`config.mk`:
```
export PLATFORM = asap7
export DESIGN_NAME = mem_port_arbiter
export DESIGN_NICKNAME = d
export VERILOG_FILES = /design/src/rtl/mem_port_arbiter_pkg.sv /design/src/rtl/arb_starve_counter.sv /design/src/rtl/mem_port_arbiter.sv
export SDC_FILE = /design/constraint.sdc
export NUM_CORES = 1
export LEC_CHECK = 0
export ABC_AREA = 1
export BUFFER_PORTS_ARGS = -buffer_cell BUFx2_ASAP7_75t_R
export CAP_MARGIN = 20
export CORE_ASPECT_RATIO = 1.4
export CORE_MARGIN = 0.5
export CORE_UTILIZATION = 47
export CORNER = WC
export CTS_BUF_LIST = BUFx4_ASAP7_75t_R BUFx8_ASAP7_75t_R
export DETAILED_ROUTE_END_ITERATION = 6
export PLACE_DENSITY = 0.79
export SLEW_MARGIN = 5
export SYNTH_ARGS = -nofsm -noshare
export SYNTH_HDL_FRONTEND = slang
export SYNTH_SLANG_ARGS = --single-unit
export TNS_END_PERCENT = 1
```
`constraint.sdc`:
```
# times in ps, capacitances in fF
create_clock -name clk -period 361 [get_ports clk]
set_input_delay 18.05 -clock clk [delete_from_list [all_inputs] [get_ports clk]]
set_output_delay 18.05 -clock clk [all_outputs]
set_load 2 [all_outputs]
```
`src/rtl/mem_port_arbiter_pkg.sv`:
```
// Shared types and constants for the IF/MEM unified-memory arbiter.
// Imported by the arbiter top and its starvation counter.
package mem_port_arbiter_pkg;

  localparam int ADDR_W_DEF     = 32;
  localparam int DATA_W_DEF     = 32;
  localparam int STARVE_MAX_DEF = 4;
  localparam int STARVE_W       = 4;

  typedef enum logic [1:0] {
    IDLE   = 2'd0,
    BUSY_I = 2'd1,
    BUSY_D = 2'd2
  } arb_state_t;

  localparam logic PORT_I = 1'b0;
  localparam logic PORT_D = 1'b1;

  // Data wins ties unless IF has already been passed over STARVE_MAX times.
  function automatic logic pick_port(input logic i_elig, input logic d_elig,
                                     input logic at_max);
    if (d_elig && !(i_elig && at_max)) return PORT_D;
    return PORT_I;
  endfunction

endpackage

```
`src/rtl/arb_starve_counter.sv`:
```
// Saturating counter of data grants issued while IF was waiting.
// Clear has priority over increment.
module arb_starve_counter
  import mem_port_arbiter_pkg::*;
#(
  parameter int MAX = STARVE_MAX_DEF
) (
  input  logic                clk,
  input  logic                reset,
  input  logic                clr,
  input  logic                inc,
  output logic [STARVE_W-1:0] cnt,
  output logic                at_max
);

  localparam logic [STARVE_W-1:0] MAX_V = STARVE_W'(MAX);

  logic [STARVE_W-1:0] cnt_q, cnt_d;

  always_comb begin
    cnt_d = cnt_q;
    if (clr) begin
      cnt_d = '0;
    end else if (inc && (cnt_q != MAX_V)) begin
      cnt_d = cnt_q + 1'b1;
    end
  end

  always_ff @(posedge clk or negedge reset) begin
    if (!reset) cnt_q <= '0;
    else        cnt_q <= cnt_d;
  end

  assign cnt    = cnt_q;
  assign at_max = (cnt_q == MAX_V);

endmodule

```
`src/rtl/mem_port_arbiter.sv`:
```
// Serialises IF fetches and MEM-stage loads/stores onto one single-port memory.
// Data has priority; a starvation counter forces IF through after STARVE_MAX data grants.
module mem_port_arbiter
  import mem_port_arbiter_pkg::*;
#(
  parameter int ADDR_W     = ADDR_W_DEF,
  parameter int DATA_W     = DATA_W_DEF,
  parameter int STARVE_MAX = STARVE_MAX_DEF
) (
  input  logic                clk,
  input  logic                reset,
  input  logic                i_req,
  input  logic [ADDR_W-1:0]   i_addr,
  input  logic                i_kill,
  output logic [DATA_W-1:0]   i_rdata,
  output logic                i_ack,
  input  logic                d_req,
  input  logic                d_we,
  input  logic [ADDR_W-1:0]   d_addr,
  input  logic [DATA_W-1:0]   d_wdata,
  input  logic [DATA_W/8-1:0] d_wstrb,
  output logic [DATA_W-1:0]   d_rdata,
  output logic                d_ack,
  output logic                if_stall,
  output logic                mem_stall,
  output logic                mem_req,
  output logic                mem_we,
  output logic [ADDR_W-1:0]   mem_addr,
  output logic [DATA_W-1:0]   mem_wdata,
  output logic [DATA_W/8-1:0] mem_wstrb,
  input  logic [DATA_W-1:0]   mem_rdata,
  input  logic                mem_ready
);

  arb_state_t          state_q, state_d;
  logic                kill_pend_q, kill_pend_d;
  logic                mem_req_q, mem_req_d;
  logic                mem_we_q, mem_we_d;
  logic [ADDR_W-1:0]   mem_addr_q, mem_addr_d;
  logic [DATA_W-1:0]   mem_wdata_q, mem_wdata_d;
  logic [DATA_W/8-1:0] mem_wstrb_q, mem_wstrb_d;
  logic [DATA_W-1:0]   i_rdata_q, i_rdata_d;
  logic [DATA_W-1:0]   d_rdata_q, d_rdata_d;
  logic                i_ack_q, i_ack_d;
  logic                d_ack_q, d_ack_d;

  logic                i_elig, d_elig;
  logic                grant_i, grant_d;
  logic                starve_clr, starve_inc, starve_at_max;
  logic [STARVE_W-1:0] starve_cnt;

  assign i_elig = i_req & ~i_ack_q & ~i_kill;
  assign d_elig = d_req & ~d_ack_q;

  always_comb begin
    state_d     = state_q;
    kill_pend_d = kill_pend_q;
    mem_req_d   = mem_req_q;
    mem_we_d    = mem_we_q;
    mem_addr_d  = mem_addr_q;
    mem_wdata_d = mem_wdata_q;
    mem_wstrb_d = mem_wstrb_q;
    i_rdata_d   = i_rdata_q;
    d_rdata_d   = d_rdata_q;
    i_ack_d     = 1'b0;
    d_ack_d     = 1'b0;
    grant_i     = 1'b0;
    grant_d     = 1'b0;

    case (state_q)
      IDLE: begin
        if (i_elig || d_elig) begin
          if (pick_port(i_elig, d_elig, starve_at_max) == PORT_D) grant_d = 1'b1;
          else                                                    grant_i = 1'b1;
        end
        if (grant_d) begin
          state_d     = BUSY_D;
          mem_req_d   = 1'b1;
          mem_we_d    = d_we;
          mem_addr_d  = d_addr;
          mem_wdata_d = d_wdata;
          mem_wstrb_d = d_wstrb;
        end else if (grant_i) begin
          state_d     = BUSY_I;
          mem_req_d   = 1'b1;
          mem_we_d    = 1'b0;
          mem_addr_d  = i_addr;
          mem_wdata_d = '0;
          mem_wstrb_d = '0;
        end
      end
      BUSY_I: begin
        if (i_kill) kill_pend_d = 1'b1;
        if (mem_ready) begin
          state_d     = IDLE;
          mem_req_d   = 1'b0;
          kill_pend_d = 1'b0;
          // A flushed fetch still drains from memory but its result is dropped.
          if (!(kill_pend_q || i_kill)) begin
            i_ack_d   = 1'b1;
            i_rdata_d = mem_rdata;
          end
        end
      end
      BUSY_D: begin
        if (mem_ready) begin
          state_d   = IDLE;
          mem_req_d = 1'b0;
          mem_we_d  = 1'b0;
          d_ack_d   = 1'b1;
          if (!mem_we_q) d_rdata_d = mem_rdata;
        end
      end
      default: state_d = IDLE;
    endcase
  end

  assign starve_clr = grant_i | ~i_req;
  assign starve_inc = grant_d & i_req & ~i_kill;

  arb_starve_counter #(.MAX(STARVE_MAX)) u_starve (
    .clk    (clk),
    .reset  (reset),
    .clr    (starve_clr),
    .inc    (starve_inc),
    .cnt    (starve_cnt),
    .at_max (starve_at_max)
  );

  always_ff @(posedge clk or negedge reset) begin
    if (!reset) begin
      state_q     <= IDLE;
      kill_pend_q <= 1'b0;
      mem_req_q   <= 1'b0;
      mem_we_q    <= 1'b0;
      mem_addr_q  <= '0;
      mem_wdata_q <= '0;
      mem_wstrb_q <= '0;
      i_rdata_q   <= '0;
      d_rdata_q   <= '0;
      i_ack_q     <= 1'b0;
      d_ack_q     <= 1'b0;
    end else begin
      state_q     <= state_d;
      kill_pend_q <= kill_pend_d;
      mem_req_q   <= mem_req_d;
      mem_we_q    <= mem_we_d;
      mem_addr_q  <= mem_addr_d;
      mem_wdata_q <= mem_wdata_d;
      mem_wstrb_q <= mem_wstrb_d;
      i_rdata_q   <= i_rdata_d;
      d_rdata_q   <= d_rdata_d;
      i_ack_q     <= i_ack_d;
      d_ack_q     <= d_ack_d;
    end
  end

  assign i_rdata   = i_rdata_q;
  assign i_ack     = i_ack_q;
  assign d_rdata   = d_rdata_q;
  assign d_ack     = d_ack_q;
  assign mem_req   = mem_req_q;
  assign mem_we    = mem_we_q;
  assign mem_addr  = mem_addr_q;
  assign mem_wdata = mem_wdata_q;
  assign mem_wstrb = mem_wstrb_q;
  assign if_stall  = i_req & ~i_ack_q;
  assign mem_stall = d_req & ~d_ack_q;

endmodule

```
==> results of run 1 <==
stage by stage:
step	instance area [um2]	worst slack [ps]	cells	util	hold WS, ps
after floorplan	103.1	-33.96	786	-	-10.20
after global placement	129.2	-12.00	1203	0.6410	40.66
after detailed placement	129.2	-14.00	1203	0.6410	42.16
after CTS	152.2	-17.28	1484	0.7550	-70.44
after global routing	164.8	-35.74	1649	0.8177	3.120
final	164.8	-21.82	1649	0.8177	9.318
sequential cells by signal (all words and copies together) (netlist names):
signal / flops
d_rdata: 32
u_starve.cnt: 4
mem_req: 1
mem_wstrb: 4
state_q: 2
kill_pend_q: 1
i_ack: 1
d_ack: 1
i_rdata: 32
mem_wdata: 32
mem_addr: 32
mem_we: 1
layer usage:
metal	up-vias	share of wire	wire length, um	GRT usage
M7	-	0	0	0
M6	0	0.00065	2	0
M5	2	0.061	188	0.04901
M4	220	0.11	330	0.04197
M3	940	0.56	1747	0.3056
M2	5210	0.27	824	0.2617
M1	3640	-	-	-
placed cells by master (no fill, tap or decap), types with 2 or more instances in the layout:
master	instances
BUFx2	712
INVx1	146
DFFASRHQNx1	143
TIEHIx1	143
NOR2x1	71
AO21x1	67
OAI21x1	36
AND3x1	34
OAI22x1	31
AO22x2	22
BUFx8	22
BUFx6f	15
AO22x1	14
NAND2x1	13
BUFx3	11
INVx2	8
BUFx4	6
AOI21x1	5
NAND3x1	4
NAND2x2	2
OR3x1	2
AOI22x1	2
BUFx10	2
BUFx4f	2
BUFx5	2
timing repair:
item,in CTS,in global routing
setup buffers,1,0
pin swaps,1,4
setup endpoints to repair,122,140
endpoints found under the hold margin,211,70
hold buffers,248,165
worst max path at each step:
stage / end / slack [ps] / cells after the start
6_report: mem_addr[5]$_DFFE_PN0P_ / -22 / 6
5_1_grt: mem_addr[5]$_DFFE_PN0P_ / -36 / 6
4_1_cts: mem_addr[7]$_DFFE_PN0P_ / -17 / 7
3_5_place_dp: mem_addr[26]$_DFFE_PN0P_ / -14 / 6
3_3_place_gp: mem_addr[13]$_DFFE_PN0P_ / -12 / 6
2_1_floorplan: mem_wdata[14]$_DFFE_PN0P_ / -34 / 7
cell type report:
| type | count | area share |
|---|---|---|
| timing repair buffer | 746 | 0.3420 |
| multi-input combinational | 311 | 0.2011 |
| sequential | 143 | 0.3289 |
| tap | 124 | 0.02194 |
| clock inverter | 5 | 0.002034 |
| inverter | 150 | 0.04016 |
| clock buffer | 27 | 0.02601 |
| tie | 143 | 0.03795 |
synth_stat cells (all sizes together):
cell	instances
NAND3	4
AO22	36
OR3	2
AO32	1
NOR3	1
NOR2	72
OAI21	36
AOI22	2
AND5	1
AND3	35
TIEHI	1
INV	150
NAND2	15
BUF	39
AND2	2
OAI22	31
XOR2	1
AOI21	5
DFFASRHQN	143
AO21	67
kinds of logic after synthesis:
group	Yosys count
AND/OR/NAND/NOR	132
flip-flops	143
AO/OA/AOI/OAI	178
buffers and inverters	189
XOR/XNOR	1
other	1
worst min-delay path: stages:
cell and delay [ps]:
BUFx2 23, BUFx2 26, BUFx2 27, BUFx2 26
AO22x1 28
where the power goes:
group | internal [mW] | total (mW) | switching [mW] | leakage, nW
clock | 0.180 | 0.309 | 0.129 | 83.8
sequential | 0.594 | 0.691 | 0.0966 | 321
combinational | 0.447 | 0.957 | 0.508 | 1250
==> results.md, run 1 <==
- Outcome: finished with violations
- Failing checks: negative setup slack
- RD Place Congestion: 0.5643
- Clk slew on worst S/H paths: 26 ps
- I/O pins: 277
- Chip Height: 17.97 um
- Hold Path Depth: 5
- Static leakage: 1654 nW
- Fillers: 723
- Tcrit/Tclk final: 1.060
- Adder-Cell Fraction of Synth Area: 0
- Area Overhead vs Synth: 70.46%
- Initial core utilization: 0.4797
- Worst Hold Class: in2reg
- Simple-Gate Fraction of Synth Area: 0.1247
- Largest net degree at the start of global routing: 66
- Total Neg Setup Slack: -951.5 ps
- DP HPWL: 1.666 mm
- Worst reg2reg startpoint: u_starve.cnt[0]$_DFFE_PN0P_
- Relative slew slack: 0.4356
- Clk_skew: 8.349 ps
- Sequential element share of the synthesized area: 0.5606
- # port buffers: 276
- Num CTS Buffers: 17
- Min cycle time layout: 382.8 ps
- Hold violation total from the final report: 0
- Hold path startpoint: d_wdata[9]
- Crit path max fanout: 16
- Total Wirelength: 3.093 mm
- Critical path launch point type: flop
- CP Cell Sequence: AND2x4, NAND2x2, OAI21x1, BUFx5, NOR2x1, OAI22x1
- Power per standard cell area: 11870 mW/mm2
- Peak VDD IR: 0.005799 V
- Number of synthesis warnings: 1
- Min-Delay Endpoint: mem_wdata[9]$_DFFE_PN0P_
- Crit path DAT: 460 ps
- Maxcap violations: 0
- DR iter-0 viols: 184
- Global-route wire length before repair: 4.114 mm
- Largest family of logic cells by synthesized area: compound AO/OA/AOI/OAI gates
- Drt wl/cell: 1.876 um
- Worst Setup End Kind: flop
- Multi-input logic area: 33.14 um2
- Final Setup Violations: 75
- CTS tree: built
- Total GRT Usage: 0.1354
- DRC: 0
- Worst Path Buf+Inv: 1
- Vias in the first global route: 8723
- Core Region: 201.6 um2
- Number of vias per cell: 6.072
- Via Count: 10010
- Max incr delay on CP: 101 ps
- Synth area leaders: DFFASRHQNx1 (56%), INVx1 (6.6%), NOR2x1 (6.5%), AO21x1 (6.1%), OAI22x1 (4.7%)
- Worst slew pin tran: 180.6 ps
- Final worst setup slack: -21.82 ps
- Row count: 62
- Horiz. Die Dim: 13.12 um
- Crit-path leading delay family: flip-flops
- Final Total Pwr: 1.957 mW
- Worst setup path start: u_starve.cnt[0]$_DFFE_PN0P_
- Achievable Freq: 2612 MHz
- Synth cell types: 26
- Register area: 54.21 um2
- Synth Instances: 644
- Yosys reg bits: 143
- Synthesized area per cell: 0.1501 um2
- Clock buffer depth: 2
- Die area: 235.8 um2
- Compound-Gate Fraction of Synth Area: 0.2129
- Critical path's slowest cell: DFFASRHQNx1
- CTS sink cnt: 143
- Skew-Pair Late Insertion Delay: 115 ps
- Final Max Slew Viols: 0
- R2r setup slk: -22 ps
- Worst EP required: 438 ps
- Mapped cell area: 96.70 um2
- CTS root buf: BUFx4
- Final net count: 1651
- Crit Path Category: reg2reg
- Area leader, netlist: DFFASRHQNx1
- Router iterations before antenna repair: 4
- Post-synthesis xor/xnor area fraction: 0.001659
- Grt total ovfl: 0
- Final ANT Viol Nets: 0
- Depth of the CTS H-tree: 4
- Ratio of cells with drive above 1 in the final layout: 0.5325
- # diodes: 0
- Yosys top cell area share: 0.5606
- R2r endpoint: mem_addr[5]$_DFFE_PN0P_
- RSZ-0062 raised after global routing: true
- Worst R2R Path Depth: 6
Note: power is estimated with default switching activity, not from simulation.
==> inputs of run 2 (changes only) <==
ABC_AREA = not set   (was 1)
CORE_MARGIN = not set   (was 0.5)
PLACE_DENSITY = 0.8   (was 0.79)
==> run 2 against run 1 <==
  * The run still ends with negative setup slack unresolved
  * Clock skew down 0.18 ps
  * Sequential power decreased by 0.7%
  * Via count fell by 0.98%
  * Critical path type unchanged
  * Critical endpoint is now mem_addr[23]$_DFFE_PN0P_
  * Largest cell class unchanged
  * Largest power group unchanged
  * Highest routed layer is now M7
==> results.md, run 2 <==
- Worst Setup End Kind: flop
- Horiz. Die Dim: 13.83 um
- Clk slew on worst S/H paths: 28 ps
- Final Setup Violations: 113
- Row count: 61
- Critical path's slowest cell: DFFASRHQNx1
- Global-route wire length before repair: 4.040 mm
- Initial core utilization: 0.4753
- Total Wirelength: 3.431 mm
- CP Cell Sequence: NAND2x1, OR5x1, AND4x2, BUFx3, AO221x1
- Total GRT Usage: 0.1235
- Yosys reg bits: 143
- # port buffers: 276
- Number of vias per cell: 6.247
- Yosys top cell area share: 0.5883
- Clock buffer depth: 2
- Final worst setup slack: -53.68 ps
- Commonest non-fill, non-tap cell in the layout: BUFx2
- Ratio of cells with drive above 1 in the final layout: 0.6143
- Fillers: 674
- RSZ-0062 raised after global routing: true
- Internal power: 1.255 mW
- Worst reg2reg startpoint: u_starve.cnt[0]$_DFFE_PN0P_
- Non-Filler Instances: 1587
- Static leakage: 1644 nW
- Clock network power share: 0.148
- Final net count: 1591
- Comb power frac: 0.504
- Dpl cells: 1133
- Die area: 256.8 um2
- DP HPWL: 1.711 mm
- DR iter-0 viols: 274
- Placed Area: 123.5 um2
- Clk_skew: 8.166 ps
- Worst EP required: 449 ps
- Area leader, netlist: DFFASRHQNx1
- Depth of the CTS H-tree: 4
- Router iterations before antenna repair: 4
- Sequential share of power: 0.348
- Synth Instances: 588
- Number of synthesis warnings: 1
- Hold Path Depth: 5
- Failing checks: negative setup slack
- Grt total ovfl: 0
- Final ANT Viol Nets: 0
- Crit path max fanout: 10
- Final Total Pwr: 1.971 mW
- Worst Hold Class: in2reg
- Largest net degree at the start of global routing: 62
- R2r setup slk: -54 ps
- Vias in the first global route: 8225
- Hold violation total from the final report: 0
- Power per standard cell area: 12370 mW/mm2
- Min-Delay Endpoint: mem_wdata[20]$_DFFE_PN0P_
- Relative slew slack: 0.5800
- Max incr delay on CP: 113 ps
- Num CTS Buffers: 17
- Worst Path Buf+Inv: 1
- Worst slew pin tran: 134.4 ps
- Area Overhead vs Synth: 73.01%
- # diodes: 0
- DRC: 0
- Skew-Pair Late Insertion Delay: 116 ps
- Achievable Freq: 2412 MHz
- Net Sw Power: 0.7149 mW
- Crit-path leading delay family: simple AND/OR/NAND/NOR gates
- Crit Path Category: reg2reg
- Worst slack, placed: -4.566 ps
- CTS tree: built
- Asr flop ratio synth: 1.000
- Crit path DAT: 502 ps
- Most frequent cells in the layout: BUFx2 (701), DFFASRHQNx1 (143), TIEHIx1 (143), INVx1 (142), AO21x1 (36)
- Maxcap violations: 0
- Synthesized area per cell: 0.1567 um2
- Peak VDD IR: 0.005529 V
- Top FF cell, synth: DFFASRHQNx1
- Tcrit/Tclk final: 1.149
- Mapped cell area: 92.15 um2
- Via Count: 9914
- R2r endpoint: mem_addr[23]$_DFFE_PN0P_
- Final Max Slew Viols: 0
- Chip Height: 18.57 um
- Drt wl/cell: 2.162 um
- Cell with the most instances after synthesis: DFFASRHQNx1
- RD Place Congestion: 0.5760
- Synth area leaders: DFFASRHQNx1 (59%), INVx1 (6.7%), AO221x1 (5.1%), OA21x2 (3.8%), AO21x1 (3.4%)
- Synth cell types: 31
- Synth top cells by count: DFFASRHQNx1 (143), INVx1 (142), AO21x1 (36), OA21x2 (34)
- I/O pins: 277
- Min cycle time layout: 414.7 ps
- CTS root buf: BUFx4
- Final instance area: 159.4 um2
- Sw Share: 0.3626
- Critical path depth: 5
- CTS sink cnt: 143
- Worst R2R Path Depth: 5
- Critical path launch point type: flop
- Hold path startpoint: d_wdata[20]
- Outcome: finished with violations
- Sequential element share of the synthesized area: 0.5883
- Core Region: 193.9 um2
run 2: cell types whose count changed after synthesis, sizes merged, moves of 4 or more:
cell / before / now
INV: 150 / 145
BUF: 39 / 34
NOR2: 72 / 34
AO221: 0 / 32
OAI22: 31 / 0
AND3: 35 / 2
NAND2: 15 / 5
OA21: 0 / 34
OAI21: 36 / 3
AND2: 2 / 33
AND4: 0 / 5
NAND3: 4 / 0
run 2: timing repair:
action	4_1_cts	5_1_grt
cloned	0	2
hold endpoints to repair	204	96
pin swaps	29	8
hold buffers	234	185
setup endpoints to repair	61	133
setup buffers	1	0
run 2: per-stage QoR:
step	hold slack (ps)	setup TNS, ps	utilization
floorplan	-10.20	-528.4	-
global placement	45.61	0	0.6372
detailed placement	45.47	-35.11	0.6372
CTS	-66.35	-274.8	0.7500
global route	1.887	-3534	0.8222
finish	9.113	-3011	0.8222
run 2: power groups by stage:
stage	Clock (mW)	Combinational [mW]	Sequential, mW
after floorplan	0	0.584	0.672
after global placement	0	0.863	0.678
final	0.292	0.993	0.686
after global routing	0.304	1.03	0.691
after detailed placement	0	0.871	0.681
after CTS	0.291	0.916	0.674
run 2: cell families after synthesis:
group	synth area share
and+or+nand+nor	0.08623
buffers and inverters	0.1017
DFF	0.5883
xor gates and xnor gates	0.003481
other	0.0004747
AOI/OAI and AO/OA	0.2198
run 2: worst max path at each step:
stage / startpoint / endpoint / slack, ps
after global placement: i_ack$_DFF_PN0_ / mem_we$_DFFE_PN0P_ / 2
after detailed placement: state_q[1]$_DFFE_PN0P_ / mem_addr[27]$_DFFE_PN0P_ / -5
after global routing: u_starve.cnt[0]$_DFFE_PN0P_ / mem_addr[11]$_DFFE_PN0P_ / -59
final: u_starve.cnt[0]$_DFFE_PN0P_ / mem_addr[23]$_DFFE_PN0P_ / -54
after CTS: i_ack$_DFF_PN0_ / mem_addr[10]$_DFFE_PN0P_ / -7
after floorplan: u_starve.cnt[0]$_DFFE_PN0P_ / mem_we$_DFFE_PN0P_ / -14
run 2: routing by layer:
| layer | routed length [um] | track usage |
|---|---|---|
| M7 | 5 | 0 |
| M6 | 0 | 0 |
| M5 | 272 | 0.05535 |
| M4 | 475 | 0.05034 |
| M3 | 1805 | 0.2667 |
| M2 | 872 | 0.2341 |
run 2: cell type report:
cell class,count,area [um2],share of cell area
inverter,145,6.401,0.04015
clock buffer,19,3.178,0.01994
sequential,143,54.21,0.3400
tap,122,3.558,0.02232
clock inverter,13,1.094,0.006859
multi-input combinational,265,28.72,0.1802
timing repair buffer,737,56.00,0.3513
tie,143,6.255,0.03924
run 2: worst min-delay path, cell delays in order:
cell and delay (ps):
BUFx2 23, BUFx2 26, BUFx2 27, BUFx2 27, AO22x2 29
